$ cat src/rtl/parity_scan_pkg.sv
// ============================================================================
// parity_scan_pkg : shared state encoding, parity-mode and word-field constants
// Revision 1.0
// ============================================================================
`default_nettype none

package parity_scan_pkg;

    localparam logic [1:0] ST_IDLE  = 2'd0;
    localparam logic [1:0] ST_SCAN  = 2'd1;
    localparam logic [1:0] ST_DRAIN = 2'd2;
    localparam logic [1:0] ST_DONE  = 2'd3;

    localparam logic MODE_EVEN = 1'b0;
    localparam logic MODE_ODD  = 1'b1;

    // Stored word layout: data in [DATA_W:DATA_LSB], parity in [PAR_IDX]
    localparam int PAR_IDX  = 0;
    localparam int DATA_LSB = 1;

endpackage

`default_nettype wire

$ cat src/rtl/parity_word_check.sv
// ============================================================================
// parity_word_check : combinational parity check of one stored word
// Revision 1.0
// ============================================================================
`default_nettype none

module parity_word_check
    import parity_scan_pkg::*;
#(
    parameter int DATA_W = 8
) (
    input  logic [DATA_W:0] word,
    input  logic            odd,
    output logic            ok
);

    logic w_data_xor;
    logic w_par;

    assign w_data_xor = ^word[DATA_W:DATA_LSB];
    assign w_par      = word[PAR_IDX];
    assign ok         = (odd == MODE_ODD) ? (w_data_xor != w_par)
                                          : (w_data_xor == w_par);

endmodule

`default_nettype wire

$ cat src/rtl/parity_scan_engine.sv
// ============================================================================
// parity_scan_engine : walks a word memory and reports per-word parity results
// Revision 1.0
// ============================================================================
`default_nettype none

module parity_scan_engine
    import parity_scan_pkg::*;
#(
    parameter int DATA_W = 8,
    parameter int DEPTH  = 16,
    parameter int ADDR_W = $clog2(DEPTH),
    parameter int CNT_W  = $clog2(DEPTH + 1)
) (
    input  logic              clk,
    input  logic              reset,
    input  logic              start,
    input  logic              odd_mode,
    input  logic              stop_on_err,
    output logic              mem_en,
    output logic [ADDR_W-1:0] mem_addr,
    input  logic [DATA_W:0]   mem_rdata,
    output logic              busy,
    output logic              chk_valid,
    output logic              chk_ok,
    output logic [ADDR_W-1:0] chk_addr,
    output logic [CNT_W-1:0]  err_count,
    output logic              err_flag,
    output logic [ADDR_W-1:0] first_err_addr,
    output logic              done
);

    logic [1:0]        r_state;
    logic [ADDR_W-1:0] r_addr;
    logic              r_odd;
    logic              r_stop;
    logic              r_rd_valid;
    logic [ADDR_W-1:0] r_rd_addr;
    logic              r_chk_valid;
    logic              r_chk_ok;
    logic [ADDR_W-1:0] r_chk_addr;
    logic [CNT_W-1:0]  r_err_count;
    logic [ADDR_W-1:0] r_first_err;
    logic              r_done;

    logic w_ok;
    logic w_fail;
    logic w_stop;
    logic w_start;
    logic w_last_addr;

    parity_word_check #(
        .DATA_W (DATA_W)
    ) u_check (
        .word (mem_rdata),
        .odd  (r_odd),
        .ok   (w_ok)
    );

    assign w_fail      = r_rd_valid && !w_ok;
    assign w_stop      = w_fail && r_stop && (r_state == ST_SCAN);
    assign w_start     = start && ((r_state == ST_IDLE) || (r_state == ST_DONE));
    assign w_last_addr = (r_addr == ADDR_W'(DEPTH - 1));

    always_ff @(posedge clk or posedge reset) begin
        if (reset) begin
            r_state     <= ST_IDLE;
            r_addr      <= '0;
            r_odd       <= MODE_EVEN;
            r_stop      <= 1'b0;
            r_rd_valid  <= 1'b0;
            r_rd_addr   <= '0;
            r_chk_valid <= 1'b0;
            r_chk_ok    <= 1'b0;
            r_chk_addr  <= '0;
            r_err_count <= '0;
            r_first_err <= '0;
            r_done      <= 1'b0;
        end else begin
            r_done      <= 1'b0;
            r_chk_valid <= r_rd_valid;
            r_chk_ok    <= r_rd_valid && w_ok;
            if (r_rd_valid) begin
                r_chk_addr <= r_rd_addr;
            end
            // A read issued in the cycle that triggers an early stop is dropped here
            r_rd_valid <= (r_state == ST_SCAN) && !w_stop;
            r_rd_addr  <= r_addr;

            if (w_fail) begin
                r_err_count <= r_err_count + CNT_W'(1);
                if (r_err_count == '0) begin
                    r_first_err <= r_rd_addr;
                end
            end

            case (r_state)
                ST_IDLE, ST_DONE: begin
                    if (w_start) begin
                        r_state     <= ST_SCAN;
                        r_addr      <= '0;
                        r_odd       <= odd_mode;
                        r_stop      <= stop_on_err;
                        r_err_count <= '0;
                        r_first_err <= '0;
                    end
                end
                ST_SCAN: begin
                    if (w_stop) begin
                        r_state <= ST_DONE;
                        r_done  <= 1'b1;
                        r_addr  <= '0;
                    end else if (w_last_addr) begin
                        r_state <= ST_DRAIN;
                        r_addr  <= '0;
                    end else begin
                        r_addr <= r_addr + ADDR_W'(1);
                    end
                end
                ST_DRAIN: begin
                    r_state <= ST_DONE;
                    r_done  <= 1'b1;
                end
                default: begin
                    r_state <= ST_IDLE;
                end
            endcase
        end
    end

    assign mem_en         = (r_state == ST_SCAN);
    assign mem_addr       = r_addr;
    assign busy           = (r_state == ST_SCAN) || (r_state == ST_DRAIN) || r_done;
    assign chk_valid      = r_chk_valid;
    assign chk_ok         = r_chk_ok;
    assign chk_addr       = r_chk_addr;
    assign err_count      = r_err_count;
    assign err_flag       = (r_err_count != '0);
    assign first_err_addr = r_first_err;
    assign done           = r_done;

endmodule

`default_nettype wire

$ cat config.mk
export PLATFORM = ihp-sg13g2
export DESIGN_NAME = parity_scan_engine
export DESIGN_NICKNAME = d
export VERILOG_FILES = /design/src/rtl/parity_scan_pkg.sv /design/src/rtl/parity_word_check.sv /design/src/rtl/parity_scan_engine.sv
export SDC_FILE = /design/constraint.sdc
export NUM_CORES = 1
export LEC_CHECK = 0
export BUFFER_PORTS_ARGS = -buffer_cell sg13g2_buf_1
export CAP_MARGIN = 20
export CORE_MARGIN = 20
export CORE_UTILIZATION = 55
export CTS_BUF_LIST = sg13g2_buf_2 sg13g2_buf_4 sg13g2_buf_8
export CTS_CLUSTER_SIZE = 4
export DETAILED_ROUTE_END_ITERATION = 8
export PLACE_DENSITY = 0.91
export SLEW_MARGIN = 20
export SYNTH_ARGS = -nofsm -noshare
export SYNTH_HDL_FRONTEND = slang
export SYNTH_SLANG_ARGS = --single-unit
$ cat constraint.sdc
create_clock -name clk -period 3.3 [get_ports clk]
set_input_delay 0.66 -clock clk [delete_from_list [all_inputs] [get_ports clk]]
set_output_delay 0.66 -clock clk [all_outputs]
set_load 0.01 [all_outputs]
======== Yosys cells after proc, flatten, opt, wreduce, memory -nomap -nowiden ========
Index checks and enable logic that the tools add are counted.
storage, ports and cells
  flip-flop bits (word level) ............. 29
  bits of input ports ..................... 14
  output and inout port bits .............. 23
  logic and storage cells ................. 60
operators by class
  add/sub/neg operators ................... 2
  equal/unequal tests ..................... 8
  muxes and demuxes ....................... 18
  reduce and logical (&&, ||, !) cells .... 20
operators by type and width
  operator               count
  $mux W4                7
  $mux W5                3
  $pmux W4 S2            1
  $reduce_xor A8 Y1      1
  $logic_and A1 B1 Y1    6
  $mux W2                3
  $pmux W2 S3            1
  $reduce_and A2 Y1      3
  $add A5 B1 Y5 const B  1
  $logic_not A5 Y1       1
  $reduce_bool A5 Y1     1
  $add A4 B1 Y4 const B  1
  $eq A2 B2 Y1 const B   2
  $eq A4 B4 Y1 const B   1
  $logic_or A1 B1 Y1     3
  $ne A3 B1 Y1 const B   1
  $eq A2 B1 Y1 const B   1
  $logic_not A1 Y1       2
  $logic_not A2 Y1       1
  $mux W1                2
  $ne A2 B2 Y1 const B   1
  $pmux W1 S2            1
  $reduce_bool A2 Y1     1
  $reduce_or A2 Y1       1
  2 further kinds        2

======== Depth between registers and ports, before layout ========
Gate-level depths: netlist of the first run.
  depth in word-level cells ............... 9
  depth in mapped cells ................... 6
  mapped depth without buffers ............ 6

======== Cells and area by module ========
Synthesis of the first run repeated with hierarchy kept, for this count alone.
unflattened totals
  cells, all modules ...................... 113
  area total of the unflattened synthesis .. 2358.7 um2
by module, submodules not included
  module              times used  cells an instance  area an instance (um2)  seq. area each (um2)
  parity_scan_engine  1           104                2228.1                  1420.7
  parity_word_check   1           9                  130.6                   0.0

======== Worst setup path before layout of the first run ========
OpenSTA, ideal clock, no wires.
  path kind ............................... input port to flip-flop
  from .................................... input mem_rdata[7]
  to ...................................... register r_err_count[4], in the netlist err_count[4]
  setup time .............................. 120 ps
  data arrival time ....................... 1527 ps
  data required time ...................... 3180 ps
  path slack .............................. 1653 ps
  stages .................................. 6
  buffers on the path ..................... 0
  path through ............................ xnor2_1 xnor2_1 xnor2_1 mux2_2 a221oi_1 nand2b_1
on the way
  word-level cells in the longest chain between the ends .. 8
  elaborated cells on any way between the ends .. 9
  those cells by class .................... eq/ne (2); mux (4); reduce/logical (3)
RTL lines
  item                                          RTL line                                          text
  start, declared                               parity_scan_engine.sv:22                          input logic [DATA_W:0] mem_rdata,
  $reduce_xor A8 Y1 (*)                         parity_word_check.sv:20                           assign w_data_xor = ^word[DATA_W:DATA_LSB];
  $eq A1 B1 Y1 or $ne A1 B1 Y1 (tied branches)  parity_word_check.sv:23, parity_word_check.sv:22
  $mux W1 (*)                                   parity_word_check.sv:22                           assign ok = (odd == MODE_ODD) ? (w_data_xor != w_par)
  $logic_not A1 Y1 (*)                          parity_scan_engine.sv:60                          assign w_fail = r_rd_valid && !w_ok;
  $logic_and A1 B1 Y1 (*)                       parity_scan_engine.sv:60
  $mux W5 (*)                                   parity_scan_engine.sv:90                          if (w_fail) begin
  $mux W5                                       parity_scan_engine.sv:99                          if (w_start) begin
  $mux W5 (*)                                   parity_scan_engine.sv:97                          case (r_state)
  end signal, assigned                          parity_scan_engine.sv:91                          r_err_count <= r_err_count + CNT_W'(1);
  end, declared                                 parity_scan_engine.sv:42                          logic [CNT_W-1:0] r_err_count;
Every way passes the cells marked *; elsewhere a longest branch is shown, timed or not.
A chain may end at the register's enable or synchronous reset.

======== Final worst setup path of the first run ========
  from .................................... input mem_rdata[7]
  to ...................................... register r_err_count[1], in the netlist err_count[1]
The elaborated chain is that of the path after synthesis.

==> results of run 1 <==
[final cells by class]
| class | instances | area [um2] |
|---|---|---|
| Fill cell | 223 | 1420 |
| Sequential cell | 29 | 1420 |
| Multi-Input combinational cell | 91 | 991 |
| Timing Repair Buffer | 43 | 312 |
| Clock buffer | 9 | 81.6 |
| Inverter | 8 | 43.5 |
| Clock inverter | 3 | 16.3 |
[critical path: stages]
cell	delay [ps]
buf_1	60
xnor2_1	120
xnor2_1	130
xnor2_1	270
xor2_1	230
or3_1	210
a21oi_2	70
[state kept, by name, indices dropped and copies added (netlist names)]
| name | flops |
|---|---|
| err_count | 5 |
| chk_addr | 4 |
| first_err_addr | 4 |
| mem_addr | 4 |
| r_rd_addr | 4 |
| r_state | 2 |
| chk_ok | 1 |
| chk_valid | 1 |
| done | 1 |
| r_odd | 1 |
| r_rd_valid | 1 |
| r_stop | 1 |
[metal layers]
metal   GRT usage  up-vias  part of all wire
Metal3     0.0816       25              0.40
Metal5          0        -                 0
Metal2      0.164      464              0.57
Metal1          -      564                 -
Metal4    0.00131        0             0.028
[worst max-delay path by stage]
stage	start	to	slack, ps
final	mem_rdata[7]	err_count[1]	1670
after detailed placement	mem_rdata[7]	err_count[1]	1450
after floorplan	mem_rdata[7]	err_count[4]	1650
after global placement	mem_rdata[7]	err_count[4]	1540
after global routing	mem_rdata[7]	err_count[2]	1600
after CTS	mem_rdata[7]	err_count[1]	1690
[cells in the mapped netlist, drive strengths merged]
cell	n
xor2	4
inv	8
o21ai	9
nor4	1
or3	2
buf	2
nand2	15
a221oi	1
dfrbpq	29
nor2	6
nand4	3
nand3b	2
xnor2	9
mux2	9
a21oi	9
a22oi	2
nand2b	10
nand3	2
nor2b	2
and2	2
or2	2
nor3	1
[logic make-up (layout without fill, tap and decap cells)]
family,Yosys count,count (layout)
buf+inv,10,63
compound gates,21,21
mux,9,9
simple gates,48,48
xor+xnor,13,13
flops,29,29
[power by group through the flow]
stage          Clock, mW  Combinational (mW)  Sequential [mW]
2_1_floorplan          0               0.253            0.765
3_3_place_gp           0               0.371            0.754
3_5_place_dp           0               0.386            0.759
4_1_cts            0.141               0.388            0.753
5_1_grt            0.155               0.427            0.766
6_report           0.135               0.383            0.753
[cells in the final DEF, fill, tap and decap left out, types with 2 or more instances in the layout]
master	Yosys	layout
a21oi_1	7	7
a21oi_2	2	2
a22oi_1	2	2
and2_1	2	2
buf_1	0	43
buf_2	0	9
dfrbpq_1	29	29
inv_1	8	11
mux2_1	6	6
mux2_2	3	3
nand2_1	14	14
nand2b_1	10	10
nand3_1	2	2
nand3b_1	2	2
nand4_1	3	3
nor2_1	6	6
nor2b_1	2	2
o21ai_1	9	9
or2_1	2	2
or3_1	2	2
xnor2_1	9	9
xor2_1	4	4
==> flow_summary.yaml, run 1 <==
sta:
  drv_fanout: 0
  setup_viol: 0
  max-slew-margin-rel: 0.878
  fin_ws_ps: 1670
  hold_ws_ps: 266
  worstMarginPinSlew_ps: 305
  rsz0062_at_grt: "no"
  worst_clock_skew_ps: 7.25
  finalCriticalPeriod_ps: 1630
  fmax_mhz: 614
  post-route-period-util: 0.494
  tns_ps: 0
  hold_viol_final: 0
  maxSlewViolCount: 0
cts:
  post_cts_resize_count: 0
  cts_max_level: 3
  cts_root_buf: "buf_2"
  hold_buffers: 0
  cts_num_sinks: 29
  tritoncts: "done"
  clk_path_buf_depth: 2
  clk_latency_ps: 240
  cts_setup_buffers: 0
  clk_pin_slew_ps: 50
  numCtsBuffers: 9
global_routing:
  grt_use_total: 0.0591
  grt_overflow: 0
  grt_max_degree: 9
  antenna_found_initial: 0
  grt_pass1_vias: 1060
  grt_pass1_wl_mm: 6.87
synthesis:
  yosysWarnings: 1
  synth-compound-area-share: 0.0847
  netlist_instances: 130
  synth-simple-area-share: 0.170
  synth_top_cell_by_area: "dfrbpq_1"
  synthTopCellsByArea: "dfrbpq_1 (57%), xnor2_1 (5.3%), mux2_1 (4.4%)"
  synth_xor_area_frac: 0.0760
  synth_nets: 144
  syn_area_um2: 2480
  muxShareOfSynthArea: 0.0679
  synth_top_area_share: 0.572
  yosys_register_bits: 29
  synth_comb_area_leader: "simple AND/OR/NAND/NOR gates"
  yosysSeqAreaShare: 0.572
  post_synth.cell_area_avg_um2: 19.1
  synth.distinct_cells: 25
floorplan:
  boundaryPins: 37
  coreArea_um2: 4290
  start_util: 0.579
  die-width_um: 107
  die_y_um: 107
  tapCellCount: 0
  core.rowCount: 17
  dieArea_um2: 11500
pwr:
  switching_share: 0.274
  intPower_mw: 0.922
  irDropWorstVdd_mv: 3.91
  power.share.clock: 0.106
  p_sw_mw: 0.348
  p_seq_frac: 0.593
  p_leak_nw: 102
  power_mw: 1.27
  power_density_nw_per_um2: 443
  comb_power_share: 0.301
worst_setup_path:
  path_class: "in2reg"
  ff2ff_setup_slack_ps: 1980
  regToRegStartpoint: "r_odd"
  r2r_cells: 6
  worstSetupStartpointType: "primary input"
  crit_path_end_kind: "register"
  reg2reg_to: "err_count[1]"
  crit_fanout: 5
  cp.required_ps: 3410
  worst_ep_arrival_time_ps: 1740
final_layout:
  finalCoreUtilization: 0.668
  fin_area_um2: 2860
  finalNonFillerCells: 183
  area_delta_synth_final_pct: 15.3
  nets: 196
  antenna_cells: 0
  drive_above_1_share: 0.0820
drt:
  ant_nets: 0
  wl_metal4_um: 120
  num_vias: 1053
  first_pass_iters: 4
  wl_metal3_mm: 1.71
  drt_iter0_drc: 48
  wire_per_inst_um: 23.5
  wl_mm: 4.31
  route.detailed.drc: 0
  metal2_length_mm: 2.47
  routed_via_density: 5.75
place:
  dpl.cell_count: 171
  io_buffers: 36
  dp_hpwl_mm: 3.37
  dpl-instance-area_um2: 2770
  pre_cts_slack_ps: 1450
  place.gp.congestion: 0.508
hold_path:
  hp-start: "mem_addr[3]"
  hp-class: "reg2reg"
  hold-path-cell-count: 0
  holdPathEnd: "r_rd_addr[3]"
run:
  max_cap_violations: 0
run_status:
  status: "finished, final reports clean"
Note: power is estimated with default switching activity, not from simulation.
==> inputs of run 2 (changes only) <==
ABC_AREA = 1   (was default)
CORE_UTILIZATION = 54   (was 55)
PLACE_DENSITY = 0.89   (was 0.91)
clock period = 1.6 ns   (was 3.3 ns; I/O delays follow)
==> run 2 against run 1 <==
Core utilization is 0.77 points lower. Global-route usage fell by 0.18 points. Non-clock buffer count shrank 2. Setup slack lost 1400 ps. Critical path depth grew 5. Cell count rose by 8.7%. Combinational power increased by 86%. Largest cell class unchanged. Worst hold slack worse by 33 ps. Synthesized cell count increased by 13%. Sequential share of layout area grew 0.22 points. Clock-buffer cell count did not move.
==> flow_summary.yaml, run 2 <==
place:
  place.gp.congestion: 0.520
  dpl-instance-area_um2: 2750
  dp_hpwl_mm: 3.64
  pre_cts_slack_ps: 88.7
  io_buffers: 36
synthesis:
  yosysMostFrequentCell: "dfrbpq_1"
  post_synth.cell_area_avg_um2: 16.8
  yosysWarnings: 1
  synth_nets: 161
  synth_top_cell_by_area: "dfrbpq_1"
  synth.distinct_cells: 21
  synth_top_area_share: 0.577
  synthTopCellsByCount: "dfrbpq_1 (29), inv_1 (21), nand2_1 (21)"
  yosys_register_bits: 29
  syn_area_um2: 2460
  synth-main-ff-cell: "dfrbpq_1"
  netlist_instances: 147
  synthTopCellsByArea: "dfrbpq_1 (58%), nand2_1 (6.2%), inv_1 (4.6%)"
  yosysSeqAreaShare: 0.577
worst_setup_path:
  path_class: "reg2reg"
  ff2ff_setup_slack_ps: 300
  reg2reg_to: "mem_addr[0]"
  worst_ep_arrival_time_ps: 1410
  path_cells: "xnor2_1 > nand2_1 > nand2_1 > nand2b_2 > nand2_1 > nand2_1 > nand2_1 > nand3_1 > nand2_1 > inv_1 > nor2_1 > nor2b_1"
  crit_fanout: 4
  cp_top_family: "simple AND/OR/NAND/NOR gates"
  cp.required_ps: 1710
  critPathBufInv: 1
  cp_slowest_cell: "dfrbpq_1"
  worstSetupStartpointType: "register"
  crit_top_cell: "nand2_1"
  regToRegStartpoint: "r_odd"
  crit_path_end_kind: "register"
  max_stage_delay_ps: 220
  r2r_cells: 12
sta:
  drv_fanout: 0
  worstMarginPinSlew_ps: 239
  post-route-period-util: 0.812
  tns_ps: 0
  finalCriticalPeriod_ps: 1300
  hold_viol_final: 0
  setup_viol: 0
  rsz0062_at_grt: "no"
  fin_ws_ps: 301
  worst_clock_skew_ps: 7.37
  maxSlewViolCount: 0
  max-slew-margin-rel: 0.905
  fmax_mhz: 770
floorplan:
  tapCellCount: 0
  dieArea_um2: 11600
  core.rowCount: 17
  coreArea_um2: 4320
  boundaryPins: 37
  start_util: 0.571
  die-width_um: 108
  die_y_um: 108
cts:
  clk_path_buf_depth: 2
  post_cts_resize_count: 0
  cts_root_buf: "buf_2"
  cts_setup_buffers: 0
  clk_pin_slew_ps: 50
  cts_num_sinks: 29
  cts_max_level: 3
  hold_buffers: 0
  numCtsBuffers: 9
  clk_latency_ps: 230
  tritoncts: "done"
final_layout:
  antenna_cells: 0
  largest_reg_flops: 5
  nets: 212
  drive_above_1_share: 0.0955
  final_common_cell: "buf_1"
  fin_area_um2: 2850
  fillCellCount: 224
  mostFrequentLayoutCells: "buf_1 (41), dfrbpq_1 (29), inv_1 (24)"
  area_delta_synth_final_pct: 15.8
global_routing:
  grt_pass1_wl_mm: 6.98
  grt_use_total: 0.0573
  grt_overflow: 0
  grt_max_degree: 9
  antenna_found_initial: 0
  grt_pass1_vias: 1099
drt:
  num_vias: 1126
  ant_nets: 0
  first_pass_iters: 4
  routed_via_density: 5.66
  metal2_length_mm: 2.35
  wl_mm: 4.35
  drt_iter0_drc: 53
  wl_metal3_mm: 1.77
  route.detailed.drc: 0
  wire_per_inst_um: 21.9
  wl_metal4_um: 237
run:
  max_cap_violations: 0
pwr:
  irDropWorstVdd_mv: 7.06
  p_leak_nw: 103
  power_density_nw_per_um2: 862
hold_path:
  hold-path-cell-count: 0
  holdPathEnd: "r_rd_addr[3]"
  hp-start: "mem_addr[3]"
  hp-class: "reg2reg"
run_status:
  status: "finished, final reports clean"
[run 2: cell types whose count changed in the layout (fill, tap and decap cells not counted), moves of 4 or more]
| cell | previous run | this run |
|---|---|---|
| nand2_2 | 1 | 5 |
| nor3_1 | 1 | 5 |
| nand2b_1 | 10 | 3 |
| nand2_1 | 14 | 21 |
| nor2_1 | 6 | 10 |
| nand3_1 | 2 | 11 |
| a21oi_1 | 7 | 12 |
| mux2_1 | 6 | 2 |
| o21ai_1 | 9 | 5 |
| inv_1 | 11 | 24 |
[run 2: worst max path at each step]
stage	start	endpoint	slack (ps)	cells after the start
2_1_floorplan	mem_rdata[2]	err_count[4]	350	9
3_3_place_gp	mem_rdata[7]	mem_addr[0]	210	13
3_5_place_dp	mem_rdata[8]	mem_addr[0]	90	13
4_1_cts	r_odd	mem_addr[0]	300	12
5_1_grt	r_odd	mem_addr[0]	140	12
6_report	r_odd	mem_addr[0]	300	12
[run 2: per-layer routing]
metal	up-vias	part of all wire	track usage
Metal1	593	-	-
Metal2	481	0.54	0.158
Metal3	52	0.41	0.0793
Metal4	0	0.054	0.00260
Metal5	-	0	0
[run 2: where the power goes]
group | switching (mW) | internal, mW
registers | 0.110 | 1.37
logic | 0.427 | 0.284
clock network | 0.154 | 0.115
total | 0.691 | 1.77
[run 2: layout make-up]
cell class / count / area, um2 / share of cell area
Sequential cell: 29 / 1420 / 0.498
Timing Repair Buffer: 41 / 298 / 0.104
Clock inverter: 3 / 16.3 / 0.00573
Clock buffer: 9 / 81.6 / 0.0286
Inverter: 21 / 114 / 0.0401
Multi-Input combinational cell: 96 / 922 / 0.323
[run 2: metrics by stage]
stage           util  power (mW)  hold slack (ps)  instances
2_1_floorplan      -        1.95              201        147
3_3_place_gp   0.638        2.16              213        187
3_5_place_dp   0.638        2.21              227        187
4_1_cts        0.661        2.48              241        199
5_1_grt        0.661        2.61              250        199
6_report       0.661        2.46              233        199
[run 2: kinds of logic after synthesis]
kind of cell,share of synthesized area
XOR/XNOR,0.0589
AO/OA/AOI/OAI,0.0722
multiplexers,0.0147
flip-flops,0.577
AND/OR/NAND/NOR,0.228
buffers and inverters,0.0493
